File: src/rtl/decoder_proj_formal_top_if.sv
// Pin-side bus of the decoder: the raw project inputs and every registered result.
// The master drives io_in; the slave (the decoder) drives the outputs.
interface decoder_proj_formal_top_if;
    logic [6:0] io_in;
    logic [7:0] dec_out;
    logic       dec_valid;
    logic       dec_parity;
    logic [7:0] modes_seen;
    logic       all_modes_seen;
    logic       prop_fail;

    modport master (
        output io_in,
        input  dec_out, dec_valid, dec_parity, modes_seen, all_modes_seen, prop_fail
    );

    modport slave (
        input  io_in,
        output dec_out, dec_valid, dec_parity, modes_seen, all_modes_seen, prop_fail
    );
endinterface

File: src/rtl/decoder_proj_formal_top.sv
// Registered multi-mode 3-bit decoder behind the project IO pins, with a sticky
// mode-coverage vector and a sticky invariant monitor on the registered outputs.
module decoder_proj_formal_top (
    input  logic                        clk,
    input  logic                        rst_n,
    decoder_proj_formal_top_if.slave    bus
);
    localparam logic [2:0] MODE_ONEHOT     = 3'b000;
    localparam logic [2:0] MODE_ONEHOT_N   = 3'b001;
    localparam logic [2:0] MODE_THERM      = 3'b010;
    localparam logic [2:0] MODE_THERM_INV  = 3'b011;
    localparam logic [2:0] MODE_BINARY     = 3'b100;
    localparam logic [2:0] MODE_GRAY       = 3'b101;
    localparam logic [2:0] MODE_ONEHOT_REV = 3'b110;
    localparam logic [2:0] MODE_BROADCAST  = 3'b111;

    logic [2:0] addr;
    logic       en_n;
    logic [2:0] mode;

    assign addr = bus.io_in[2:0];
    assign en_n = bus.io_in[3];
    assign mode = bus.io_in[6:4];

    logic [7:0] onehot_vec;
    logic [7:0] therm_vec;
    logic [7:0] therm_inv_vec;
    logic [7:0] onehot_rev_vec;

    // Per-bit comparisons against addr build every positional pattern in parallel.
    for (genvar gi = 0; gi < 8; gi++) begin : g_bit
        assign onehot_vec[gi]     = (addr == 3'(gi));
        assign therm_vec[gi]      = (3'(gi) <= addr);
        assign therm_inv_vec[gi]  = (3'(gi) >= addr);
        assign onehot_rev_vec[gi] = (addr == 3'(7 - gi));
    end

    logic [7:0] dec_out_next;
    logic       dec_valid_next;
    logic [7:0] modes_seen_next;

    always_comb begin
        dec_out_next    = 8'h00;
        dec_valid_next  = 1'b0;
        modes_seen_next = bus.modes_seen;
        if (!en_n) begin
            dec_valid_next        = 1'b1;
            modes_seen_next[mode] = 1'b1;
            case (mode)
                MODE_ONEHOT:     dec_out_next = onehot_vec;
                MODE_ONEHOT_N:   dec_out_next = ~onehot_vec;
                MODE_THERM:      dec_out_next = therm_vec;
                MODE_THERM_INV:  dec_out_next = therm_inv_vec;
                MODE_BINARY:     dec_out_next = {5'b0, addr};
                MODE_GRAY:       dec_out_next = {5'b0, addr ^ {1'b0, addr[2:1]}};
                MODE_ONEHOT_REV: dec_out_next = onehot_rev_vec;
                MODE_BROADCAST:  dec_out_next = 8'hFF;
                default:         dec_out_next = 8'h00;
            endcase
        end
    end

    logic [7:0] dec_out_reg;
    logic       dec_valid_reg;
    logic       dec_parity_reg;
    logic [7:0] modes_seen_reg;
    logic [2:0] mode_last_reg;
    logic       prop_fail_reg;

    // Invariants are judged on what is currently registered, so the mode that
    // produced dec_out has to be remembered alongside it.
    logic [3:0] pop_count;
    logic       violation;

    always_comb begin
        pop_count = 4'd0;
        for (int i = 0; i < 8; i++) begin
            pop_count = pop_count + {3'b000, dec_out_reg[i]};
        end
        violation = 1'b0;
        if (!dec_valid_reg && (dec_out_reg != 8'h00)) violation = 1'b1;
        if (dec_valid_reg && ((mode_last_reg == MODE_ONEHOT) || (mode_last_reg == MODE_ONEHOT_REV))
            && (pop_count != 4'd1)) violation = 1'b1;
        if (dec_valid_reg && (mode_last_reg == MODE_ONEHOT_N) && (pop_count != 4'd7)) violation = 1'b1;
        if (dec_parity_reg != ^dec_out_reg) violation = 1'b1;
    end

    always_ff @(posedge clk) begin
        if (!rst_n) begin
            dec_out_reg    <= 8'h00;
            dec_valid_reg  <= 1'b0;
            dec_parity_reg <= 1'b0;
            modes_seen_reg <= 8'h00;
            mode_last_reg  <= 3'b000;
            prop_fail_reg  <= 1'b0;
        end else begin
            dec_out_reg    <= dec_out_next;
            dec_valid_reg  <= dec_valid_next;
            dec_parity_reg <= ^dec_out_next;
            modes_seen_reg <= modes_seen_next;
            mode_last_reg  <= mode;
            prop_fail_reg  <= prop_fail_reg | violation;
        end
    end

    assign bus.dec_out        = dec_out_reg;
    assign bus.dec_valid      = dec_valid_reg;
    assign bus.dec_parity     = dec_parity_reg;
    assign bus.modes_seen     = modes_seen_reg;
    assign bus.all_modes_seen = &modes_seen_reg;
    assign bus.prop_fail      = prop_fail_reg;
endmodule

File: src/flat_wrapper.sv
// flat-port wrapper written by rule: the top's interface ports become plain ports
module decoder_proj_formal_top_flat 
  (clk, rst_n, bus_io_in, bus_dec_out, bus_dec_valid, bus_dec_parity, bus_modes_seen, bus_all_modes_seen, bus_prop_fail);
  decoder_proj_formal_top_if bus_i ();
  input  logic clk;
  input  logic rst_n;
  input wire logic [$bits(bus_i.io_in)-1:0] bus_io_in;
  output wire logic [$bits(bus_i.dec_out)-1:0] bus_dec_out;
  output wire logic [$bits(bus_i.dec_valid)-1:0] bus_dec_valid;
  output wire logic [$bits(bus_i.dec_parity)-1:0] bus_dec_parity;
  output wire logic [$bits(bus_i.modes_seen)-1:0] bus_modes_seen;
  output wire logic [$bits(bus_i.all_modes_seen)-1:0] bus_all_modes_seen;
  output wire logic [$bits(bus_i.prop_fail)-1:0] bus_prop_fail;
  assign bus_i.io_in = bus_io_in;
  assign bus_dec_out = bus_i.dec_out;
  assign bus_dec_valid = bus_i.dec_valid;
  assign bus_dec_parity = bus_i.dec_parity;
  assign bus_modes_seen = bus_i.modes_seen;
  assign bus_all_modes_seen = bus_i.all_modes_seen;
  assign bus_prop_fail = bus_i.prop_fail;
  decoder_proj_formal_top u_core (.clk(clk), .rst_n(rst_n), .bus(bus_i));
endmodule
File: config.mk
export PLATFORM = ihp-sg13g2
export DESIGN_NAME = decoder_proj_formal_top_flat
export DESIGN_NICKNAME = d
export VERILOG_FILES = /design/src/rtl/decoder_proj_formal_top_if.sv /design/src/rtl/decoder_proj_formal_top.sv /design/src/flat_wrapper.sv
export SDC_FILE = /design/constraint.sdc
export NUM_CORES = 1
export LEC_CHECK = 0
export BUFFER_PORTS_ARGS = -buffer_cell sg13g2_buf_2
export CORE_AREA = 20 20 98 101
export DETAILED_ROUTE_END_ITERATION = 16
export DIE_AREA = 0 0 118 121
export PLACE_DENSITY_LB_ADDON = 0.08
export SYNTH_ARGS = -nofsm -noshare
export SYNTH_HDL_FRONTEND = slang
export SYNTH_SLANG_ARGS = --single-unit
File: constraint.sdc
create_clock -name clk -period 2.7 [get_ports clk]
set_clock_uncertainty 0.05 [all_clocks]
set_input_delay 0.54 -clock clk [delete_from_list [all_inputs] [get_ports clk]]
set_output_delay 0.54 -clock clk [all_outputs]
set_load 0.03 [all_outputs]
# After elaboration in Yosys (flattened, before gate mapping)
# Index checks and enable logic that the tools add are counted.
dict set report totals {
  reg_bits 22
  word_cells 76
  input_bits 9
}
dict set report classes {
  add_sub_neg 7
  n_eq_ne 19
  reduce_logical 15
  n_mux 9
  magnitude_cmp 16
  bitwise_logic 4
}
# operator n
set op_table {}
lappend op_table {{$pmux 8 s8} 1}
lappend op_table {{$eq 3x3->1 const B} 9}
lappend op_table {{$add 4x1->4} 6}
lappend op_table {{$reduce_xor 8->1} 2}
lappend op_table {{$eq 3x2->1 const B} 4}
lappend op_table {{$le 3x3->1 const A} 4}
lappend op_table {{$eq 3x1->1 const B} 3}
lappend op_table {{$ge 3x3->1 const A} 3}
lappend op_table {{$logic_not 3->1} 3}
lappend op_table {{$mux 8} 1}
lappend op_table {{$not 8->8} 1}
lappend op_table {{$or 8x8->8} 1}
lappend op_table {{$reduce_and 8->1} 1}
lappend op_table {{$reduce_bool 8->1} 1}
lappend op_table {{$ge 1x3->1 const A} 2}
lappend op_table {{$ge 2x3->1 const A} 2}
lappend op_table {{$le 2x3->1 const A} 2}
lappend op_table {{$logic_and 1x1->1} 6}
lappend op_table {{$mux 1} 6}
lappend op_table {{$lt 3x4->1 const B} 1}
lappend op_table {{$ne 4x1->1 const B} 1}
lappend op_table {{$ne 4x3->1 const B} 1}
lappend op_table {{$demux 1 s3} 1}
lappend op_table {{$ge 3x1->1 const B} 1}
lappend op_table {{other kinds (7)} 7}

# Longest topological paths before layout
# Gate-level depths: netlist of the first run.
dict set report depth {
  ltp_word 13
  mapped_depth 9
  depth_no_buf 8
}

# Worst setup path after synthesis of the first run
# Ideal clock, no wire load.
dict set report synth_timing {
  path_type {register -> register}
  from {register u_core.dec_out_reg[1], in the netlist u_core.bus.dec_out[1]}
  to {register u_core.prop_fail_reg, in the netlist u_core.bus.prop_fail}
  t_required_ns 2.528
  n_path_buf 1
  setup_slack_ns 1.270
  period_less_slack_ns 1.430
  setup_time_ns 0.122
  arrival_time_ns 1.257
  stages_incl_launch_ff 10
  path_cell_list {dfrbpq_1 > buf_16 > xor2_1 > xnor2_1 > xnor2_1 > xor2_1 > mux2_1 > nand3_1 > a22oi_1 > o21ai_1}
}
dict set report synth_between {
  elab_chain_cells 13
  word_cells_on_any_way 20
  cone_classes {7 x add/sub; 3 x eq/ne; 4 x mux; 1 x bitwise; 5 x reduce/logical}
}
# item line
set synth_lines {}
lappend synth_lines {{from (decl)} decoder_proj_formal_top.sv:63} ;# logic [7:0] dec_out_reg;
lappend synth_lines {{from (signal assigned)} decoder_proj_formal_top.sv:97} ;# dec_out_reg <= dec_out_next;
lappend synth_lines {{$add 1x1->2} decoder_proj_formal_top.sv:78} ;# pop_count = pop_count + {3'b000, dec_out_reg[i]};
lappend synth_lines {{$add 4x1->4 (6 in series)} decoder_proj_formal_top.sv:78}
lappend synth_lines {{$ne 4x1->1} decoder_proj_formal_top.sv:83} ;# && (pop_count != 4'd1)) violation = 1'b1;
lappend synth_lines {{$logic_and 1x1->1} decoder_proj_formal_top.sv:83}
lappend synth_lines {{$mux 1} decoder_proj_formal_top.sv:82} ;# if (dec_valid_reg && ((mode_last_reg == MODE_ONEHOT) || (mode_last_reg == MODE_ONEHOT_REV))
lappend synth_lines {{$mux 1} decoder_proj_formal_top.sv:84} ;# if (dec_valid_reg && (mode_last_reg == MODE_ONEHOT_N) && (pop_count != 4'd7)) violation = 1'b1;
lappend synth_lines {{$mux 1 *} decoder_proj_formal_top.sv:85} ;# if (dec_parity_reg != ^dec_out_reg) violation = 1'b1;
lappend synth_lines {{$or 1x1->1 *} decoder_proj_formal_top.sv:102} ;# prop_fail_reg <= prop_fail_reg | violation;
lappend synth_lines {{to (signal assigned)} decoder_proj_formal_top.sv:102}
lappend synth_lines {{to (decl)} decoder_proj_formal_top.sv:68} ;# logic prop_fail_reg;
# Every way passes the cells marked *; elsewhere a longest branch is shown, timed or not.
# A chain may end at the register's enable or synchronous reset.

# Worst setup path in the final report of the first run
dict set report layout_timing {
  from {input bus_io_in[2]}
  to {register u_core.dec_out_reg[1], in the netlist u_core.bus.dec_out[1]}
}
dict set report layout_between {
  elab_chain_cells 4
  word_cells_on_any_way 8
  cone_classes {2 x order compare; 2 x eq/ne; 2 x mux; 2 x bitwise}
}
# item line
set layout_lines {}
lappend layout_lines {{from (decl)} flat_wrapper.sv:7} ;# input wire logic [$bits(bus_i.io_in)-1:0] bus_io_in;
lappend layout_lines {{parallel branches: the longest is 2 deep, another holds $ge 1x3->1} n/a}
lappend layout_lines {{$pmux 8 s8 *} decoder_proj_formal_top.sv:49} ;# case (mode)
lappend layout_lines {{$mux 8 *} decoder_proj_formal_top.sv:46} ;# if (!en_n) begin
# Every way passes the cells marked *.

==> flow_summary.ini, run 1 <==
[pwr]
leakage_nw = 155.0
power.switching_w = 0.0001667
power_frac_comb = 0.200
p_clk_frac = 0.183
sw_frac_of_total = 0.2198
seq_power_share = 0.617
cellPowerDensity_mw_per_mm2 = 215.6
ir_worst_vdd_mv = 1.635
p_int_w = 0.0005918

[yosys]
netlist_area_mm2 = 0.003010
yosysSeqAreaShare = 0.3581
synth_seq_cells = 22
syn_area_per_cell_um2 = 13.44
synth_cells = 224
ys.flop_type = dfrbpq_1
yosys_warnings = 1
ys_types = 28

[sta]
relSlewSlack = 0.9207
final.period_utilization = 0.5353
setup_violations = 0
finalWorstSetupSlack_ns = 1.255
tightest_slew_ns = 0.1990
rsz0062_at_grt = false
fin_tns_setup_ns = 0
drv_fanout = 0
finalHoldViolCount = 0
max_freq_mhz = 691.9
min_period_ns = 1.445
drv_slew = 0

[detailed_routing]
wl_um = 5669
wl_per_cell_um = 19.68
first_pass_iters = 4
route.metal4.wl_um = 180
drtIter0Drc = 83
top_layer_used = Metal4
wl_metal2_um = 2918
num_vias = 1710
drtAntennaViolNets = 0
dr_wl_metal3_um = 2570
drc = 0
via_per_inst = 5.938

[final_layout]
fillCellCount = 366
layout_commonest_cell = nor2_1
regArea_mm2 = 0.001078
drive_above_1_share = 0.1181
nNetsFinal = 297
final_cell_mix = nor2_1, buf_2, a21oi_1
antenna_cells = 0
areaGrowthSynthToFinish_pct = 16.88
fin_util = 0.5985
multi_input_area_mm2 = 0.001735

[worst_setup_path]
crit_start = bus_io_in[2]
crit_path_end = u_core.bus.dec_out[1]
worstSetupPathDepth = 8
path_buf_inv = 3
crit_family = buffers and inverters
setup.worst_path.class = in -> reg
crit_fanout = 8
rr_endpoint = u_core.bus.prop_fail
reg2reg_slack_ns = 1.30
crit_path_frequent_cell = nor2_1
r2r_cells = 10
critPathMaxStageDelay_ns = 0.17
cp-end-kind = flip-flop
start_kind = primary input
crit_arrival_ns = 1.46
path_cells = buf_2, buf_1, inv_1, nor2_1, a221oi_1, a22oi_1, o21ai_1, nor2_1
cpMaxStageDelayCell = buf_1
required_ns = 2.72
r2r-start = u_core.bus.dec_out[2]

[placed_design]
dp_slack_ns = 1.094
portBuffers = 28
routabilityCongestion = 0.4993
hpwl_um = 4568

[die]
num_rows = 20
nWellTaps = 0
die_area_mm2 = 0.01428
initial_core_util = 0.5120
die_y_um = 121
core_mm2 = 0.005879
io_pins = 29
die-width_um = 118

[cts]
clk-insertion-delay-late_ns = 0.19
cts.sinks = 22
cts_setup_buffers = 0
clock_path_buffers = 2
h-tree-depth = 2
clkTransAtPathRegs_ns = 0.05
cts_made_buffers = 5
cts_resized = 0
ctsHoldBuffers = 0
cts_tree = done
cts_root_buffer = buf_4

[grt]
grt_pass1_vias = 1665
grt_overflow_total = 0
antenna_found_initial = 0
grt_max_degree = 9
grt_pass1_wl_um = 9561
grt_usage = 0.05855

[outcome]
status = finished clean

[worst_hold_path]
hp-class = reg -> reg

[run]
maxCapViolations = 0
## final cells by class
cell class              instances  share of cell area
clock buffers                   5             0.02063
clock inverters                 2            0.003094
inverters                       9             0.01392
multi-input cells             178              0.4930
flip-flops and latches         22              0.3063
tie cells                      22             0.04538
repair buffers                 50              0.1176
## per-layer routing
| metal | vias up | global-route usage |
|---|---|---|
| Metal2 | 763 | 0.1563 |
| Metal1 | 903 | - |
| Metal3 | 44 | 0.08782 |
| Metal5 | - | 0 |
| Metal4 | 0 | 0 |
## worst min path at each step
| stage | start | end | slack [ns] | cells after the start |
|---|---|---|---|---|
| 2_1_floorplan | u_core.mode_last_reg[1] | u_core.bus.prop_fail | 0.28 | 3 |
| 3_3_place_gp | u_core.bus.modes_seen[1] | u_core.bus.modes_seen[1] | 0.24 | 2 |
| 3_5_place_dp | u_core.bus.modes_seen[1] | u_core.bus.modes_seen[1] | 0.24 | 2 |
| 4_1_cts | u_core.bus.modes_seen[1] | u_core.bus.modes_seen[1] | 0.25 | 2 |
| 5_1_grt | u_core.bus.modes_seen[1] | u_core.bus.modes_seen[1] | 0.27 | 2 |
| 6_report | u_core.bus.modes_seen[1] | u_core.bus.modes_seen[1] | 0.25 | 2 |
## cell usage after synthesis (all sizes together) (2+ instances only)
master	instances	area share
nand2	17	0.041
nand2b	5	0.015
a21o	6	0.025
nor2b	9	0.027
buf	14	0.047
nor4	3	0.011
dfrbpq	22	0.36
nand3	4	0.012
xor2	6	0.029
o21ai	18	0.054
nor3	6	0.018
a221oi	6	0.029
a21oi	27	0.081
or2	2	0.0060
a22oi	10	0.036
mux2	2	0.012
nor2	35	0.086
nand4	4	0.014
inv	9	0.016
xnor2	7	0.034
and2	8	0.024
## per-stage QoR
step / instances / cell area, um^2 / hold WS, ns / power (W)
floorplan: 245 / 3163 / 0.2836 / 0.0005879
global placement: 281 / 3435 / 0.2354 / 0.0006243
detailed placement: 281 / 3435 / 0.2382 / 0.0006242
CTS: 288 / 3518 / 0.2508 / 0.0007637
global route: 288 / 3518 / 0.2660 / 0.0007925
finish: 288 / 3518 / 0.2470 / 0.0007587
## kinds of logic (layout without fill, tap and decap cells)
logic type / Yosys count / after routing / synth area share
AO/OA/AOI/OAI: 67 / 67 / 0.2259
XOR/XNOR: 13 / 13 / 0.06270
buffers and inverters: 23 / 66 / 0.06330
flip-flops: 22 / 22 / 0.3581
multiplexers: 3 / 3 / 0.02472
other: 1 / 22 / 0.002411
AND/OR/NAND/NOR: 95 / 95 / 0.2628
## power by group through the flow
stage / clock network, W / registers, W / logic, W
CTS: 0.000144 / 0.000468 / 0.000151
global placement: 0 / 0.000473 / 0.000151
global route: 0.000154 / 0.000469 / 0.000169
finish: 0.000139 / 0.000468 / 0.000152
detailed placement: 0 / 0.000473 / 0.000151
floorplan: 0 / 0.000485 / 0.000103
## worst reg2reg max path, stage delays in order, from the launching register on
cell      delay [ns]
dfrbpq_1        0.19
buf_1           0.13
buf_1           0.14
inv_1           0.06
a21oi_1         0.06
a21o_1          0.13
or3_1           0.15
a21o_1          0.14
xor2_1          0.11
nor2_1          0.07
o21ai_1         0.07
(Power assumes the default switching activity.)
==> run 2, diff against run 1 <==
==> constraint.sdc (replaced) <==
create_clock -name clk -period 1.25 [get_ports clk]
set_clock_uncertainty 0.05 [all_clocks]
set_input_delay 0.25 -clock clk [delete_from_list [all_inputs] [get_ports clk]]
set_output_delay 0.25 -clock clk [all_outputs]
set_load 0.03 [all_outputs]
==> flow_summary.ini, run 2 (same netlist as run 1, synthesis figures left out) <==
[pwr]
p_clk_frac = 0.182
sw_frac_of_total = 0.2236
seq_power_share = 0.600
total_power_w = 0.001688
power_frac_comb = 0.218
ir_worst_vdd_mv = 2.847
power.switching_w = 0.0003775
leakage_nw = 145.7
p_int_w = 0.001311
cellPowerDensity_mw_per_mm2 = 457.9

[sta]
rsz0062_at_grt = true
finalWorstSetupSlack_ns = -0.05703
relSlewSlack = 0.9201
hold_ws_ns = 0.2255
drv_fanout = 0
min_period_ns = 1.307
drv_slew = 0
finalHoldViolCount = 0
tightest_slew_ns = 0.2004
final.period_utilization = 1.046
max_freq_mhz = 765.1
setup_violations = 1

[worst_setup_path]
crit_fanout = 6
start_kind = flip-flop
crit_arrival_ns = 1.31
critPathMaxStageDelay_ns = 0.21
required_ns = 1.26
path_cells = xnor2_1, xnor2_1, xnor2_1, buf_2, a21oi_2, nor2_2, xor2_1, nor2_1, o21ai_1
setup.worst_path.class = reg -> reg
crit_path_frequent_cell = xnor2_1
cpMaxStageDelayCell = dfrbpq_2
cp-end-kind = flip-flop

[grt]
grt_pass1_wl_um = 9907
grt_usage = 0.06037
grt_overflow_total = 0
grt_pass1_vias = 1708
grt_max_degree = 9
antenna_found_initial = 0

[placed_design]
dp_slack_ns = -0.02371
portBuffers = 28
routabilityCongestion = 0.4995
hpwl_um = 4768
place_inst = 293
place_area_mm2 = 0.003542

[detailed_routing]
via_per_inst = 5.714
drtIter0Drc = 110
dr_wl_metal3_um = 2541
wl_per_cell_um = 19.90
wl_metal2_um = 3286
drtAntennaViolNets = 0
drc = 0
num_vias = 1737
wl_um = 6051
route.metal4.wl_um = 223
first_pass_iters = 4

[die]
die_y_um = 121
io_pins = 29
die-width_um = 118
die_area_mm2 = 0.01428
num_rows = 20
initial_core_util = 0.5120
nWellTaps = 0
core_mm2 = 0.005879

[final_layout]
regArea_mm2 = 0.001087
final_cell_mix = buf_2, nor2_1, buf_1, a21oi_1, tiehi
design_area_mm2 = 0.003687
multi_input_area_mm2 = 0.001758
areaGrowthSynthToFinish_pct = 22.48
stdcell_count = 304
nNetsFinal = 312
fillCellCount = 357
antenna_cells = 0
layout_commonest_cell = buf_2
drive_above_1_share = 0.1711

[cts]
clkTransAtPathRegs_ns = 0.04
clock_path_buffers = 2
cts_tree = done
cts_root_buffer = buf_4
cts.sinks = 22
cts_made_buffers = 5
clk-insertion-delay-late_ns = 0.18
h-tree-depth = 2

[run]
maxCapViolations = 0

[worst_hold_path]
hp-class = in -> reg

[outcome]
violations = setup timing
status = complete, but fails checks
run 2: power groups by stage:
stage               registers (W)  logic [W]  clock network [W]
detailed placement        0.00102   0.000339                  0
global placement          0.00102   0.000337                  0
finish                    0.00101   0.000368           0.000308
floorplan                 0.00105   0.000222                  0
global route              0.00101   0.000406           0.000344
CTS                       0.00101   0.000353           0.000323
run 2: worst paths after layout:
check	start	cells past startpoint	end	slack [ns]
max reg2reg	u_core.bus.dec_out[7]	9	u_core.bus.prop_fail	-0.06
min	rst_n	2	u_core.mode_last_reg[1]	0.23
min reg2reg	u_core.bus.modes_seen[3]	2	u_core.bus.modes_seen[3]	0.25
max	u_core.bus.dec_out[7]	9	u_core.bus.prop_fail	-0.06
run 2: worst max-delay path, delay by kind of cell, from the launching register on:
family,cells,cell delay [ns]
buf+inv,1,0.14
compound gates,2,0.17
xor+xnor,4,0.48
simple gates,2,0.14
flops,1,0.21
run 2: per-stage QoR:
| stage | util | TNS [ns] |
|---|---|---|
| after floorplan | - | -0.08799 |
| after global placement | 0.6025 | 0 |
| after detailed placement | 0.6025 | -0.02371 |
| after CTS | 0.6231 | 0 |
| after global routing | 0.6272 | -0.1638 |
| final | 0.6272 | -0.05703 |
run 2: final cells by class:
class | count | area share
inverters | 9 | 0.01329
tie cells | 22 | 0.04331
clock buffers | 6 | 0.02165
multi-input cells | 178 | 0.4769
flip-flops and latches | 22 | 0.2948
repair buffers | 65 | 0.1471
clock inverters | 2 | 0.002953
run 2: per-layer routing:
| metal | global-route usage | part of all wire | up-vias |
|---|---|---|---|
| Metal2 | 0.1676 | 0.54 | 761 |
| Metal3 | 0.08581 | 0.42 | 40 |
| Metal5 | 0 | 0 | - |
| Metal4 | 0 | 0.037 | 0 |
| Metal1 | - | - | 936 |
run 2: repair_timing:
action                                 4_1_cts  5_1_grt
pin swaps                                    2        5
hold buffers                                 0        0
setup endpoints to repair                    1        1
endpoints found under the hold margin        0        0
gates resized for setup                      3        4
setup buffers                                2        1
==> run 3, diff against run 2 <==
--- a/config.mk
+++ b/config.mk
@@ -10,6 +10,7 @@
 export DETAILED_ROUTE_END_ITERATION = 16
 export DIE_AREA = 0 0 118 121
 export PLACE_DENSITY_LB_ADDON = 0.08
+export REMOVE_ABC_BUFFERS = 1
 export SYNTH_ARGS = -nofsm -noshare
 export SYNTH_HDL_FRONTEND = slang
 export SYNTH_SLANG_ARGS = --single-unit
==> constraint.sdc (replaced) <==
create_clock -name clk -period 1.6 [get_ports clk]
set_clock_uncertainty 0.05 [all_clocks]
set_input_delay 0.32 -clock clk [delete_from_list [all_inputs] [get_ports clk]]
set_output_delay 0.32 -clock clk [all_outputs]
set_load 0.03 [all_outputs]
==> flow_summary.ini, run 3 (same netlist as run 1, synthesis figures left out) <==
[final_layout]
fillCellCount = 347
nNetsFinal = 299
layout_commonest_cell = nor2_1
drive_above_1_share = 0.1207
areaGrowthSynthToFinish_pct = 17.42
final_cell_mix = nor2_1, buf_2, a21oi_1, buf_1
stdcell_count = 290
antenna_cells = 0

[detailed_routing]
via_per_inst = 5.834
route.metal4.wl_um = 118
wl_metal2_um = 3010
dr_wl_metal3_um = 2662
num_vias = 1692
wl_um = 5791
wl_per_cell_um = 19.97
drtAntennaViolNets = 0
top_layer_used = Metal4
first_pass_iters = 4
drtIter0Drc = 107
drc = 0

[die]
die_y_um = 121
initial_core_util = 0.5120
die-width_um = 118
die_area_mm2 = 0.01428
io_pins = 29
num_rows = 20
core_mm2 = 0.005879
nWellTaps = 0

[worst_hold_path]
hp-class = reg -> reg
min_delay_path_depth = 2

[placed_design]
place_inst = 283
routabilityCongestion = 0.5164
dp_slack_ns = 0.2280
portBuffers = 28
hpwl_um = 4660

[cts]
cts_root_buffer = buf_4
cts_made_buffers = 5
clkTransAtPathRegs_ns = 0.05
cts_tree = done
cts.sinks = 22
cts_setup_buffers = 0
h-tree-depth = 2
ctsHoldBuffers = 0
clk-insertion-delay-late_ns = 0.19
cts_resized = 0
clock_path_buffers = 2

[grt]
grt_pass1_wl_um = 9720
grt_max_degree = 9
grt_usage = 0.05906
grt_overflow_total = 0
antenna_found_initial = 0
grt_pass1_vias = 1775

[sta]
finalHoldViolCount = 0
finalWorstSetupSlack_ns = 0.2235
tightest_slew_ns = 0.2120
min_period_ns = 1.377
hold_ws_ns = 0.2531
rsz0062_at_grt = false
setup_violations = 0
drv_fanout = 0
fin_tns_setup_ns = 0
relSlewSlack = 0.9155
final.period_utilization = 0.8603
drv_slew = 0
max_freq_mhz = 726.5

[pwr]
ir_worst_vdd_mv = 4.081
leakage_nw = 157.3
cellPowerDensity_mw_per_mm2 = 362.8

[run]
maxCapViolations = 0

[worst_setup_path]
start_kind = flip-flop
r2r_cells = 8
required_ns = 1.62
setup.worst_path.class = reg -> reg
cp-end-kind = flip-flop
crit_fanout = 8
crit_arrival_ns = 1.40

[outcome]
status = finished clean
run 3: cell count changes in the layout (fill, tap and decap cells not counted), sizes merged:
cell / change
buf: -14
run 3: path summary, 6_finish.rpt:
path,startpoint,endpoint,slack (ns)
max reg2reg,u_core.bus.dec_out[7],u_core.bus.prop_fail,0.22
min reg2reg,u_core.bus.modes_seen[7],u_core.bus.modes_seen[7],0.25
max,u_core.bus.dec_out[7],u_core.bus.prop_fail,0.22
min,u_core.bus.modes_seen[7],u_core.bus.modes_seen[7],0.25
run 3: layer usage:
metal | track usage | vias up
Metal3 | 0.09382 | 28
Metal2 | 0.1504 | 760
Metal1 | - | 904
Metal5 | 0 | -
Metal4 | 0 | 0
run 3: worst max-delay path, stage by stage (launching register included):
cell and delay (ns):
dfrbpq_1 0.26, xnor2_1 0.13, xnor2_1 0.11, xnor2_1 0.21, xor2_1 0.16, mux2_1 0.11, nand3_1 0.08, a22oi_1 0.10
o21ai_1 0.05
run 3: report_power, final:
group          switching, W  internal [W]  total, W
registers         0.0000176      0.000774  0.000792
clock network      0.000114      0.000119  0.000233
logic              0.000151      0.000106  0.000257
run 3: area by class of cell:
| type | count | area (um^2) | share of cell area |
|---|---|---|---|
| inverter | 9 | 48.99 | 0.01386 |
| sequential | 22 | 1078 | 0.3049 |
| tie | 22 | 159.7 | 0.04517 |
| clock inverter | 2 | 10.89 | 0.003080 |
| multi-input combinational | 178 | 1735 | 0.4908 |
| clock buffer | 5 | 72.58 | 0.02053 |
| timing repair buffer | 52 | 430.0 | 0.1217 |
run 3: stage by stage:
stage          instance area (um^2)  power (W)    util
4_1_cts                        3534   0.001289  0.6012
3_5_place_dp                   3451   0.001056  0.5870
6_report                       3534   0.001282  0.6012
3_3_place_gp                   3451   0.001054  0.5870
5_1_grt                        3534   0.001342  0.6012
2_1_floorplan                  3021  0.0009666       -
